`src/rtl/flash_cache_controller_if.sv`:
```
// Core-side flash cache request bus: the requester drives address and
// control, and the cache controller returns read data and busy.
interface flash_cache_controller_if;
    logic        readEnable;
    logic [23:0] address;
    logic [3:0]  byteSelect;
    logic        invalidate;
    logic [31:0] dataRead;
    logic        busy;

    modport master (
        output readEnable, address, byteSelect, invalidate,
        input  dataRead, busy
    );

    modport slave (
        input  readEnable, address, byteSelect, invalidate,
        output dataRead, busy
    );
endinterface

```
`src/rtl/flash_cache_controller.sv`:
```
// Single-page flash cache sequencer. A miss fetches the whole page from the
// QSPI device one word at a time into SRAM port 0. Hits are served from SRAM
// port 1 with a fixed two-cycle access.
module flash_cache_controller #(
    parameter int SRAM_ADDRESS_SIZE = 9
) (
    input  logic                                  clk,
    input  logic                                  rst,
    flash_cache_controller_if.slave               flashCache,
    output logic                                  cacheValid,
    output logic [23-(SRAM_ADDRESS_SIZE+2):0]     cachedPage,
    output logic [23:0]                           dataRequest_address,
    output logic                                  dataRequest_enable,
    input  logic [31:0]                           dataRequest_data,
    input  logic                                  dataRequest_dataValid,
    output logic                                  sram_clk0,
    output logic                                  sram_csb0,
    output logic                                  sram_web0,
    output logic [3:0]                            sram_wmask0,
    output logic [SRAM_ADDRESS_SIZE-1:0]          sram_addr0,
    output logic [31:0]                           sram_din0,
    input  logic [31:0]                           sram_dout0,
    output logic                                  sram_clk1,
    output logic                                  sram_csb1,
    output logic [SRAM_ADDRESS_SIZE-1:0]          sram_addr1,
    input  logic [31:0]                           sram_dout1
);
    localparam int TAG_W = 24 - (SRAM_ADDRESS_SIZE + 2);

    typedef enum logic [1:0] {IDLE, REQUEST, GAP, SETTLE} state_t;

    state_t                       state;
    logic [TAG_W-1:0]             fill_tag;
    logic [SRAM_ADDRESS_SIZE-1:0] fill_count;
    logic                         read_pending;
    logic                         invalidate_pending;

    logic [TAG_W-1:0]             req_tag;
    logic [SRAM_ADDRESS_SIZE-1:0] req_index;
    logic                         hit;
    logic                         unused_inputs;

    assign req_tag   = flashCache.address[23:SRAM_ADDRESS_SIZE+2];
    assign req_index = flashCache.address[SRAM_ADDRESS_SIZE+1:2];
    assign hit       = cacheValid && (req_tag == cachedPage);

    // Port 0 readback, byte lanes and the sub-word address bits play no part:
    // full words are always returned.
    assign unused_inputs = ^{sram_dout0, flashCache.byteSelect, flashCache.address[1:0]};

    assign sram_clk0           = clk;
    assign sram_clk1           = clk;
    assign sram_wmask0         = 4'b1111;
    assign dataRequest_address = {fill_tag, fill_count, 2'b00};

    // Fill sequencing, hit tracking and page status.
    // NOTE: all state here uses non-blocking assignments so every register
    // updates from the same pre-edge values.
    always_ff @(posedge clk or negedge rst) begin
        if (!rst) begin
            state              <= IDLE;
            cacheValid         <= 1'b0;
            cachedPage         <= '0;
            fill_tag           <= '0;
            fill_count         <= '0;
            read_pending       <= 1'b0;
            invalidate_pending <= 1'b0;
        end else begin
            case (state)
                IDLE: begin
                    if (read_pending) begin
                        read_pending <= 1'b0;
                    end else if (flashCache.readEnable && hit) begin
                        read_pending <= 1'b1;
                    end else if (flashCache.readEnable) begin
                        fill_tag   <= req_tag;
                        fill_count <= '0;
                        state      <= REQUEST;
                    end
                    if (flashCache.invalidate) cacheValid <= 1'b0;
                end
                REQUEST: begin
                    if (flashCache.invalidate) invalidate_pending <= 1'b1;
                    if (dataRequest_dataValid) begin
                        if (fill_count == '1) begin
                            state <= SETTLE;
                        end else begin
                            fill_count <= fill_count + 1'b1;
                            state      <= GAP;
                        end
                    end
                end
                GAP: begin
                    if (flashCache.invalidate) invalidate_pending <= 1'b1;
                    state <= REQUEST;
                end
                default: begin
                    cachedPage         <= fill_tag;
                    cacheValid         <= !(invalidate_pending || flashCache.invalidate);
                    invalidate_pending <= 1'b0;
                    state              <= IDLE;
                end
            endcase
        end
    end

    // Strobes and busy follow the current state combinationally so a QSPI
    // word is written into SRAM in the cycle it arrives.
    // NOTE: every output gets a default first so no latch is inferred.
    always_comb begin
        flashCache.busy     = 1'b1;
        flashCache.dataRead = sram_dout1;
        dataRequest_enable  = 1'b0;
        sram_csb0           = 1'b1;
        sram_web0           = 1'b1;
        sram_addr0          = fill_count;
        sram_din0           = dataRequest_data;
        sram_csb1           = 1'b1;
        sram_addr1          = req_index;
        case (state)
            IDLE: begin
                if (read_pending) begin
                    flashCache.busy = 1'b0;
                end else begin
                    flashCache.busy = flashCache.readEnable;
                    if (flashCache.readEnable && hit) sram_csb1 = 1'b0;
                end
            end
            REQUEST: begin
                dataRequest_enable = 1'b1;
                if (dataRequest_dataValid) begin
                    sram_csb0 = 1'b0;
                    sram_web0 = 1'b0;
                end
            end
            default: ;
        endcase
    end
endmodule
```
`src/flat_wrapper.sv`:
```
// flat-port wrapper written by rule: the top's interface ports become plain ports
module flash_cache_controller_flat 
#(
    parameter int SRAM_ADDRESS_SIZE = 9
)
  (clk, rst, cacheValid, cachedPage, dataRequest_address, dataRequest_enable, dataRequest_data, dataRequest_dataValid, sram_clk0, sram_csb0, sram_web0, sram_wmask0, sram_addr0, sram_din0, sram_dout0, sram_clk1, sram_csb1, sram_addr1, sram_dout1, flashCache_readEnable, flashCache_address, flashCache_byteSelect, flashCache_invalidate, flashCache_dataRead, flashCache_busy);
  flash_cache_controller_if flashCache_i ();
  input  logic clk;
  input  logic rst;
  output logic cacheValid;
  output logic [23-(SRAM_ADDRESS_SIZE+2):0] cachedPage;
  output logic [23:0] dataRequest_address;
  output logic dataRequest_enable;
  input  logic [31:0] dataRequest_data;
  input  logic dataRequest_dataValid;
  output logic sram_clk0;
  output logic sram_csb0;
  output logic sram_web0;
  output logic [3:0] sram_wmask0;
  output logic [SRAM_ADDRESS_SIZE-1:0] sram_addr0;
  output logic [31:0] sram_din0;
  input  logic [31:0] sram_dout0;
  output logic sram_clk1;
  output logic sram_csb1;
  output logic [SRAM_ADDRESS_SIZE-1:0] sram_addr1;
  input  logic [31:0] sram_dout1;
  input wire logic [$bits(flashCache_i.readEnable)-1:0] flashCache_readEnable;
  input wire logic [$bits(flashCache_i.address)-1:0] flashCache_address;
  input wire logic [$bits(flashCache_i.byteSelect)-1:0] flashCache_byteSelect;
  input wire logic [$bits(flashCache_i.invalidate)-1:0] flashCache_invalidate;
  output wire logic [$bits(flashCache_i.dataRead)-1:0] flashCache_dataRead;
  output wire logic [$bits(flashCache_i.busy)-1:0] flashCache_busy;
  assign flashCache_i.readEnable = flashCache_readEnable;
  assign flashCache_i.address = flashCache_address;
  assign flashCache_i.byteSelect = flashCache_byteSelect;
  assign flashCache_i.invalidate = flashCache_invalidate;
  assign flashCache_dataRead = flashCache_i.dataRead;
  assign flashCache_busy = flashCache_i.busy;
  flash_cache_controller #(.SRAM_ADDRESS_SIZE(SRAM_ADDRESS_SIZE)) u_core (.clk(clk), .rst(rst), .flashCache(flashCache_i), .cacheValid(cacheValid), .cachedPage(cachedPage), .dataRequest_address(dataRequest_address), .dataRequest_enable(dataRequest_enable), .dataRequest_data(dataRequest_data), .dataRequest_dataValid(dataRequest_dataValid), .sram_clk0(sram_clk0), .sram_csb0(sram_csb0), .sram_web0(sram_web0), .sram_wmask0(sram_wmask0), .sram_addr0(sram_addr0), .sram_din0(sram_din0), .sram_dout0(sram_dout0), .sram_clk1(sram_clk1), .sram_csb1(sram_csb1), .sram_addr1(sram_addr1), .sram_dout1(sram_dout1));
endmodule
```
`config.mk`:
```
export PLATFORM = asap7
export DESIGN_NAME = flash_cache_controller_flat
export DESIGN_NICKNAME = d
export VERILOG_FILES = /design/src/rtl/flash_cache_controller_if.sv /design/src/rtl/flash_cache_controller.sv /design/src/flat_wrapper.sv
export SDC_FILE = /design/constraint.sdc
export NUM_CORES = 1
export LEC_CHECK = 0
export BUFFER_PORTS_ARGS = -buffer_cell BUFx3_ASAP7_75t_R
export CAP_MARGIN = 20
export CORE_UTILIZATION = 38
export CORNER = BC
export CTS_CLUSTER_SIZE = 20
export DETAILED_ROUTE_END_ITERATION = 10
export PLACE_DENSITY = 0.87
export SLEW_MARGIN = 20
export SYNTH_ARGS = -nofsm -noshare
export SYNTH_HDL_FRONTEND = slang
export SYNTH_SLANG_ARGS = --single-unit
export TNS_END_PERCENT = 10
```
`constraint.sdc`:
```
# times in ps, capacitances in fF
create_clock -name clk -period 590 [get_ports clk]
set_input_delay 118 -clock clk [delete_from_list [all_inputs] [get_ports clk]]
set_output_delay 118 -clock clk [all_outputs]
set_load 0.5 [all_outputs]
```
# ---- After elaboration in Yosys (flattened, before gate mapping)
# Cells that the tools add are included.
dict set report totals {
  reg_bits 40
  input_bits 129
  out_inout_bits 131
  wordCells 62
}
dict set report classes {
  n_addsub 1
  eq_ne 11
  n_mux 26
  n_bitwise 4
  reduce_logical 13
}
# operator count
set ops {}
lappend ops {{two-way mux 9 bit} 5}
lappend ops {{case mux 9 bit (2 select lines)} 1}
lappend ops {{equality test 13 bit} 1}
lappend ops {{two-way mux 1 bit} 13}
lappend ops {{!= test 2 bit (second input constant)} 6}
lappend ops {{adder 9 x 1 -> 9 bit (second input constant)} 1}
lappend ops {{equality test 9 bit (second input constant)} 1}
lappend ops {{two-way mux 2 bit} 4}
lappend ops {{AND reduction 4 bit} 2}
lappend ops {{case mux 2 bit (3 select lines)} 1}
lappend ops {{AND reduction 6 bit} 1}
lappend ops {{inverter 1 bit} 4}
lappend ops {{case mux 1 bit (2 select lines)} 2}
lappend ops {{AND reduction 2 bit} 2}
lappend ops {{OR reduction 3 bit} 1}
lappend ops {{equality test 2 x 1 -> 1 bit (second input constant)} 1}
lappend ops {{equality test 2 bit (second input constant)} 1}
lappend ops {{logical AND 1 bit} 2}
lappend ops {{logical NOT 2 bit} 1}
lappend ops {{!= test 2 x 1 -> 1 bit (second input constant)} 1}
lappend ops {{nonzero test 2 bit} 1}
lappend ops {{OR reduction 2 bit} 1}
lappend ops {{logical NOT 1 bit} 1}
lappend ops {{logical OR 1 bit} 1}

# ---- Depth between registers and ports, before layout
# Gate-level depths: netlist of run 1.
dict set report depth {
  word_depth 6
  mapped_depth 9
  mapped_depth_nobuf 7
}

==> flow_summary.yaml, run 1 <==
routing:
  drt_iter0_drc: 61
  detailroute.via_count: 2542
  drt_first_pass_iters: 4
  antenna_left: 0
  drt-total-wl_um: 706
  post_drt_via_cell_ratio: 6.13
  drt_drc_violations_left: 0
  route.detailed.wl_per_inst_um: 1.70
floorplan:
  floorplan.die.width_um: 12.0
  floorplan.initialDensity_pct: 39.4
  design.die.area_um2: 144
  std_cell_rows: 36
  placeable_core_region_um2: 96.6
  die_h_um: 12.0
  ios: 260
final_layout:
  post-route-cell-area_um2: 41.5
  final.fill_count: 483
  commonest_cells_after_routing_fill_and_taps_aside: "BUFx3, INVx1, TIEHIx1"
  design.final.nets: 471
  final_common_cell: "BUFx3"
  n_antenna_cell: 0
  final_layout_size_suffix_gt1_share_pct: 37.3
  syn2layout_area_growth_pct: 9.16
clock_tree:
  post_cts.repair.setup_buffers: 0
  hold_buffers: 0
  clock_tree.root_cell: "BUFx2"
  htreeDepth: 2
  clk_transition_reported_paths_ps: 31
  tritoncts.num_buffers: 5
  cts_tree: "done"
  clk-insertion-delay-late_ps: 41
  clk_path_buf_depth: 2
  cts-resized-gates: 0
global_route:
  grt_max_degree: 41
  vias_in_the_first_global_route: 2462
  grt_util_all_layers_pct: 5.85
  grt.overflow.total: 0
  grt_first_pass_wirelength_mm: 1.13
synthesis:
  yosysSeqAreaShare_pct: 39.9
  post_synth_instance_area_um2: 38.0
  async_s_r_ff_share_synth_pct: 100
  synth.top_cells.by_area: "DFFASRHQNx1, BUFx2, OA21x2"
  syn_avg_cell_area_um2: 0.119
  synthesis.yosys.warnings: 1
  synthesis.instances: 320
  yosysTopAreaCellShare_pct: 39.9
  ys_types: 32
  yosys.area.top_type: "DFFASRHQNx1"
  ys.flop_type: "DFFASRHQNx1"
  ys_ff_latch: 40
flow_run:
  drv_cap: 0
worst_setup_path:
  crit_path_max_fanout: 13
  data_required_time_of_the_worst_path_ps: 472
  crit_path_dat_ps: 354
  critical_path.cell_chain: "BUFx2 -> BUFx2 -> BUFx3"
  timing.reg2reg.setup_slack_ps: 324
  crit_slowest_cell: "BUFx2"
  max_stage_delay_ps: 25
  worstSetupStartpointType: "clock port"
  critPathCaptureType: "output port"
  critical_path.top_delay_family: "buffers and inverters"
  crit_path_frequent_cell: "BUFx2"
  criticalPathCategory: "clock port to output port"
  critical_path.n_buffers_inverters: 3
sta:
  finalSetupViolCount: 0
  final_hold_viol_count: 0
  post-route-worst-setup-slack_ps: 118
  unrepaired_setup_endpoints_after_global_routing: "false"
  worst_max_slew_margin_expressed_relative_to_the_limit_pct: 42.7
  fin_worst_skew_ps: 4.80
  transition_at_the_pin_with_the_smallest_max_transition_slack_ps: 183
  final_max_slew_viol_count: 0
  final.setup.tns_ps: 0
pwr:
  worst_ir_drop_vdd_uv: 2670
  static-leakage-power_nw: 21.6
  pwr_density_cell_nw_per_um2: 12300
placement:
  hpwl_um: 537
  detailed_place.area_um2: 40.9
  globalplace.congestion: 0.556
  port_buffers: 69
  dp_slack_ps: 167
min_path:
  min_path_type: "flop to flop"
outcome:
  run_status: "completed"
layout make-up:
| type | instances | area (um^2) | area share (%) |
|---|---|---|---|
| flip-flops and latches | 40 | 15.2 | 36.5 |
| repair buffers | 67 | 5.86 | 14.1 |
| inverters | 50 | 2.20 | 5.30 |
| multi-input cells | 130 | 13.4 | 32.3 |
| clock inverters | 2 | 0.160 | 0.386 |
| well taps | 72 | 2.10 | 5.06 |
| tie cells | 46 | 2.01 | 4.85 |
| clock buffers | 8 | 0.612 | 1.48 |
synth_stat cells, types with 3 or more instances:
library cell / number
XNOR2x2: 6
BUFx2: 96
OR4x1: 3
AND2x2: 5
INVx1: 49
OA211x2: 3
NOR2x1: 6
AO221x1: 6
AND3x1: 13
OA21x2: 29
DFFASRHQNx1: 40
NAND2x1: 30
AO21x1: 9
flip-flops by register name, indices dropped and copies added (netlist names):
register / cells
u_core.fill_tag: 13
u_core.sram_addr0: 9
u_core.cacheValid: 1
u_core.cachedPage: 13
u_core.read_pending: 1
u_core.state: 2
u_core.invalidate_pending: 1
stage by stage:
stage          instances  power, W  hold WS, ps  util (%)
3_3_place_gp         407  0.000458         43.9      42.4
5_1_grt              415  0.000532         46.4      43.0
4_1_cts              415  0.000515         45.0      43.0
6_report             415  0.000512         44.9      43.0
2_1_floorplan        364  0.000384         42.0         -
3_5_place_dp         407  0.000463         44.5      42.4
path summary, 6_finish.rpt:
kind | start | end | cells past startpoint
hold / removal | u_core.read_pending | u_core.read_pending | 1
hold reg to reg | u_core.read_pending | u_core.read_pending | 1
max in group asynchronous | rst | u_core.cachedPage[5] | 1
min in group asynchronous | rst | u_core.sram_addr0[2] | 1
setup reg to reg | u_core.state[1] | u_core.fill_tag[9] | 6
setup / recovery | clk | sram_clk0 | 3
cell families after synthesis:
group           count (synthesis)  synth area share, %
compound gates                 56                 16.3
simple gates                   68                 16.4
buf+inv                       148                 24.7
flops                          40                 39.9
other cells                     2                0.230
xor+xnor                        6                 2.53
routing by layer:
| layer | up-vias | GRT usage [%] | wire, um |
|---|---|---|---|
| M2 | 1269 | 12.3 | 244 |
| M7 | - | 0 | 0 |
| M3 | 173 | 10.6 | 306 |
| M1 | 922 | - | - |
| M5 | 20 | 2.22 | 51 |
| M6 | 0 | 0.473 | 3 |
| M4 | 158 | 3.58 | 101 |
power breakdown:
| part | internal (W) | switching, W |
|---|---|---|
| clock | 0.0000222 | 0.0000388 |
| sequential | 0.000155 | 0.0000442 |
| combinational | 0.000147 | 0.000104 |
No activity file was read; power rests on OpenSTA's default activity.
==> run 2: changes to the inputs <==
--- a/config.mk
+++ b/config.mk
@@ -5,13 +5,14 @@
 export SDC_FILE = /design/constraint.sdc
 export NUM_CORES = 1
 export LEC_CHECK = 0
+export ABC_AREA = 1
 export BUFFER_PORTS_ARGS = -buffer_cell BUFx3_ASAP7_75t_R
 export CAP_MARGIN = 20
 export CORE_UTILIZATION = 38
 export CORNER = BC
 export CTS_CLUSTER_SIZE = 20
 export DETAILED_ROUTE_END_ITERATION = 10
-export PLACE_DENSITY = 0.87
+export PLACE_DENSITY = 0.86
 export SLEW_MARGIN = 20
 export SYNTH_ARGS = -nofsm -noshare
 export SYNTH_HDL_FRONTEND = slang
==> constraint.sdc (replaced) <==
# times in ps, capacitances in fF
create_clock -name clk -period 420 [get_ports clk]
set_input_delay 84 -clock clk [delete_from_list [all_inputs] [get_ports clk]]
set_output_delay 84 -clock clk [all_outputs]
set_load 0.5 [all_outputs]
==> flow_summary.yaml, run 2 <==
outcome:
  run_status: "completed"
routing:
  route.layer.m2.wl_um: 282
  drt_iter0_drc: 49
  antenna_left: 0
  drt_first_pass_iters: 4
  post_drt_via_cell_ratio: 5.98
  drt-total-wl_um: 876
  detailroute.via_count: 2895
  detailroute.wirelength.m4_um: 120
  detailroute.wirelength.m3_um: 412
  route.detailed.wl_per_inst_um: 1.81
  drt_drc_violations_left: 0
final_layout:
  final_common_cell: "BUFx3"
  multiInputGateArea_um2: 19.8
  final-seq-area_um2: 15.2
  final_util_pct: 41.8
  post_layout_nonfiller_instances: 484
  n_antenna_cell: 0
  final.fill_count: 598
  commonest_cells_after_routing_fill_and_taps_aside: "BUFx3, INVx1, TIEHIx1"
  design.final.nets: 532
  final_layout_size_suffix_gt1_share_pct: 29.5
  syn2layout_area_growth_pct: 7.76
worst_setup_path:
  crit_path_frequent_cell: "BUFx4"
  max_stage_delay_ps: 25
  critical_path.cell_chain: "BUFx4 -> BUFx4 -> BUFx3"
  timing.reg2reg.setup_slack_ps: 170
  crit_path_dat_ps: 269
  criticalPathCategory: "clock port to output port"
  data_required_time_of_the_worst_path_ps: 336
  critPathCaptureType: "output port"
  crit_path_max_fanout: 11
  crit_slowest_cell: "BUFx4"
  worstSetupStartpointType: "clock port"
synthesis:
  most_frequent_cells_after_synthesis: "BUFx2, INVx1, DFFASRHQNx1, NOR2x1, NAND2x1"
  yosysSeqAreaShare_pct: 33.2
  synth-adder-area-share_pct: 0
  synth_simple_gate_area_share_pct: 25.4
  yosysTopAreaCellShare_pct: 33.2
  post_synth_instance_area_um2: 45.7
  synth.top_cells.by_area: "DFFASRHQNx1, BUFx2, OAI21x1"
  synthesis.instances: 383
  synthXorXnorAreaFrac_pct: 3.51
  synthMostInstantiatedCell: "BUFx2"
  synthesis.yosys.warnings: 1
  synth_compound_gate_area_share_pct: 14.4
  syn_avg_cell_area_um2: 0.119
  combinational_family_with_the_most_area_after_synthesis: "simple AND/OR/NAND/NOR gates"
  yosys.area.top_type: "DFFASRHQNx1"
  ys.flop_type: "DFFASRHQNx1"
  ys_ff_latch: 40
  ys_types: 31
  async_s_r_ff_share_synth_pct: 100
pwr:
  pwr_density_cell_nw_per_um2: 15700
  post-layout-total-power_w: 0.000772
  static-leakage-power_nw: 24.9
  worst_ir_drop_vdd_uv: 5340
clock_tree:
  cts-resized-gates: 0
  tritoncts.num_buffers: 5
  clk-insertion-delay-late_ps: 45
  clk_path_buf_depth: 2
  hold_buffers: 0
  htreeDepth: 2
  cts_tree: "done"
  clock_tree.root_cell: "BUFx4"
  clk_transition_reported_paths_ps: 21
  post_cts.repair.setup_buffers: 0
sta:
  final.setup.tns_ps: 0
  final_max_slew_viol_count: 0
  unrepaired_setup_endpoints_after_global_routing: "false"
  final_hold_viol_count: 0
  finalSetupViolCount: 0
  worst_max_slew_margin_expressed_relative_to_the_limit_pct: 57.9
  hold-worst-slack_ps: 40.5
  transition_at_the_pin_with_the_smallest_max_transition_slack_ps: 135
  fin_worst_skew_ps: 4.16
flow_run:
  drv_cap: 0
placement:
  port_buffers: 69
  hpwl_um: 700
  post-place-cells: 476
  globalplace.congestion: 0.526
floorplan:
  ios: 260
  std_cell_rows: 40
  die_h_um: 13.0
  floorplan.die.width_um: 13.0
  floorplan.initialDensity_pct: 38.8
  design.die.area_um2: 168
  placeable_core_region_um2: 118
min_path:
  min_path_type: "flop to flop"
global_route:
  grt.overflow.total: 0
  grt_first_pass_wirelength_mm: 1.37
  grt_util_all_layers_pct: 6.28
  vias_in_the_first_global_route: 2876
  grt_max_degree: 41
[run 2: cell count changes after synthesis, moves of 7 or more]
cell	before	now
NOR2x2	0	7
OAI21x1	2	25
NOR2x1	6	29
XOR2x2	0	8
OA21x2	29	6
AND3x1	13	6
INVx1	49	60
NAND3x1	0	13
AO21x1	9	22
NAND2x2	0	11
[run 2: cell families after synthesis]
group	after synthesis
AOI/OAI and AO/OA	62
xor gates and xnor gates	10
buffers and inverters	163
DFF	40
other	2
and+or+nand+nor	106
[run 2: critical path, delay by kind of cell]
family	cells	cell delay (ps)
buf+inv	3	58
[run 2: routing by layer]
layer	vias to the layer above	global-route usage (%)	share of wire [%]
M1	1075	-	-
M2	1480	12.5	32
M3	167	12.6	47
M4	149	3.40	14
M5	24	2.13	6.4
M6	0	0.562	0.46
M7	-	0	0
[run 2: per-stage QoR]
step	instance area [um^2]	setup WS [ps]
after floorplan	47.6	116
after global placement	48.2	116
after detailed placement	48.2	116
after CTS	49.2	65.6
after global routing	49.2	63.0
final	49.2	66.8
[run 2: cell type report]
cell class | instances | share of cell area (%)
inverter | 62 | 5.66
tap | 80 | 4.74
clock inverter | 3 | 0.978
tie | 46 | 4.09
multi-input combinational | 178 | 40.2
sequential | 40 | 30.8
clock buffer | 7 | 1.39
timing repair buffer | 68 | 12.1
[run 2: worst paths after layout]
check | from | to | cells after the start
max | clk | sram_clk1 | 3
min | u_core.read_pending | u_core.read_pending | 1
max reg2reg | u_core.cachedPage[8] | u_core.fill_tag[2] | 9
min reg2reg | u_core.read_pending | u_core.read_pending | 1
max in group asynchronous | rst | u_core.cachedPage[1] | 1
min in group asynchronous | rst | u_core.state[1] | 1
[run 2: report_power, final]
group	leakage (nW)	internal (W)	switching, W
Clock	0.719	0.0000427	0.0000605
Combinational	19.8	0.000199	0.000221
Sequential	4.39	0.000195	0.0000527
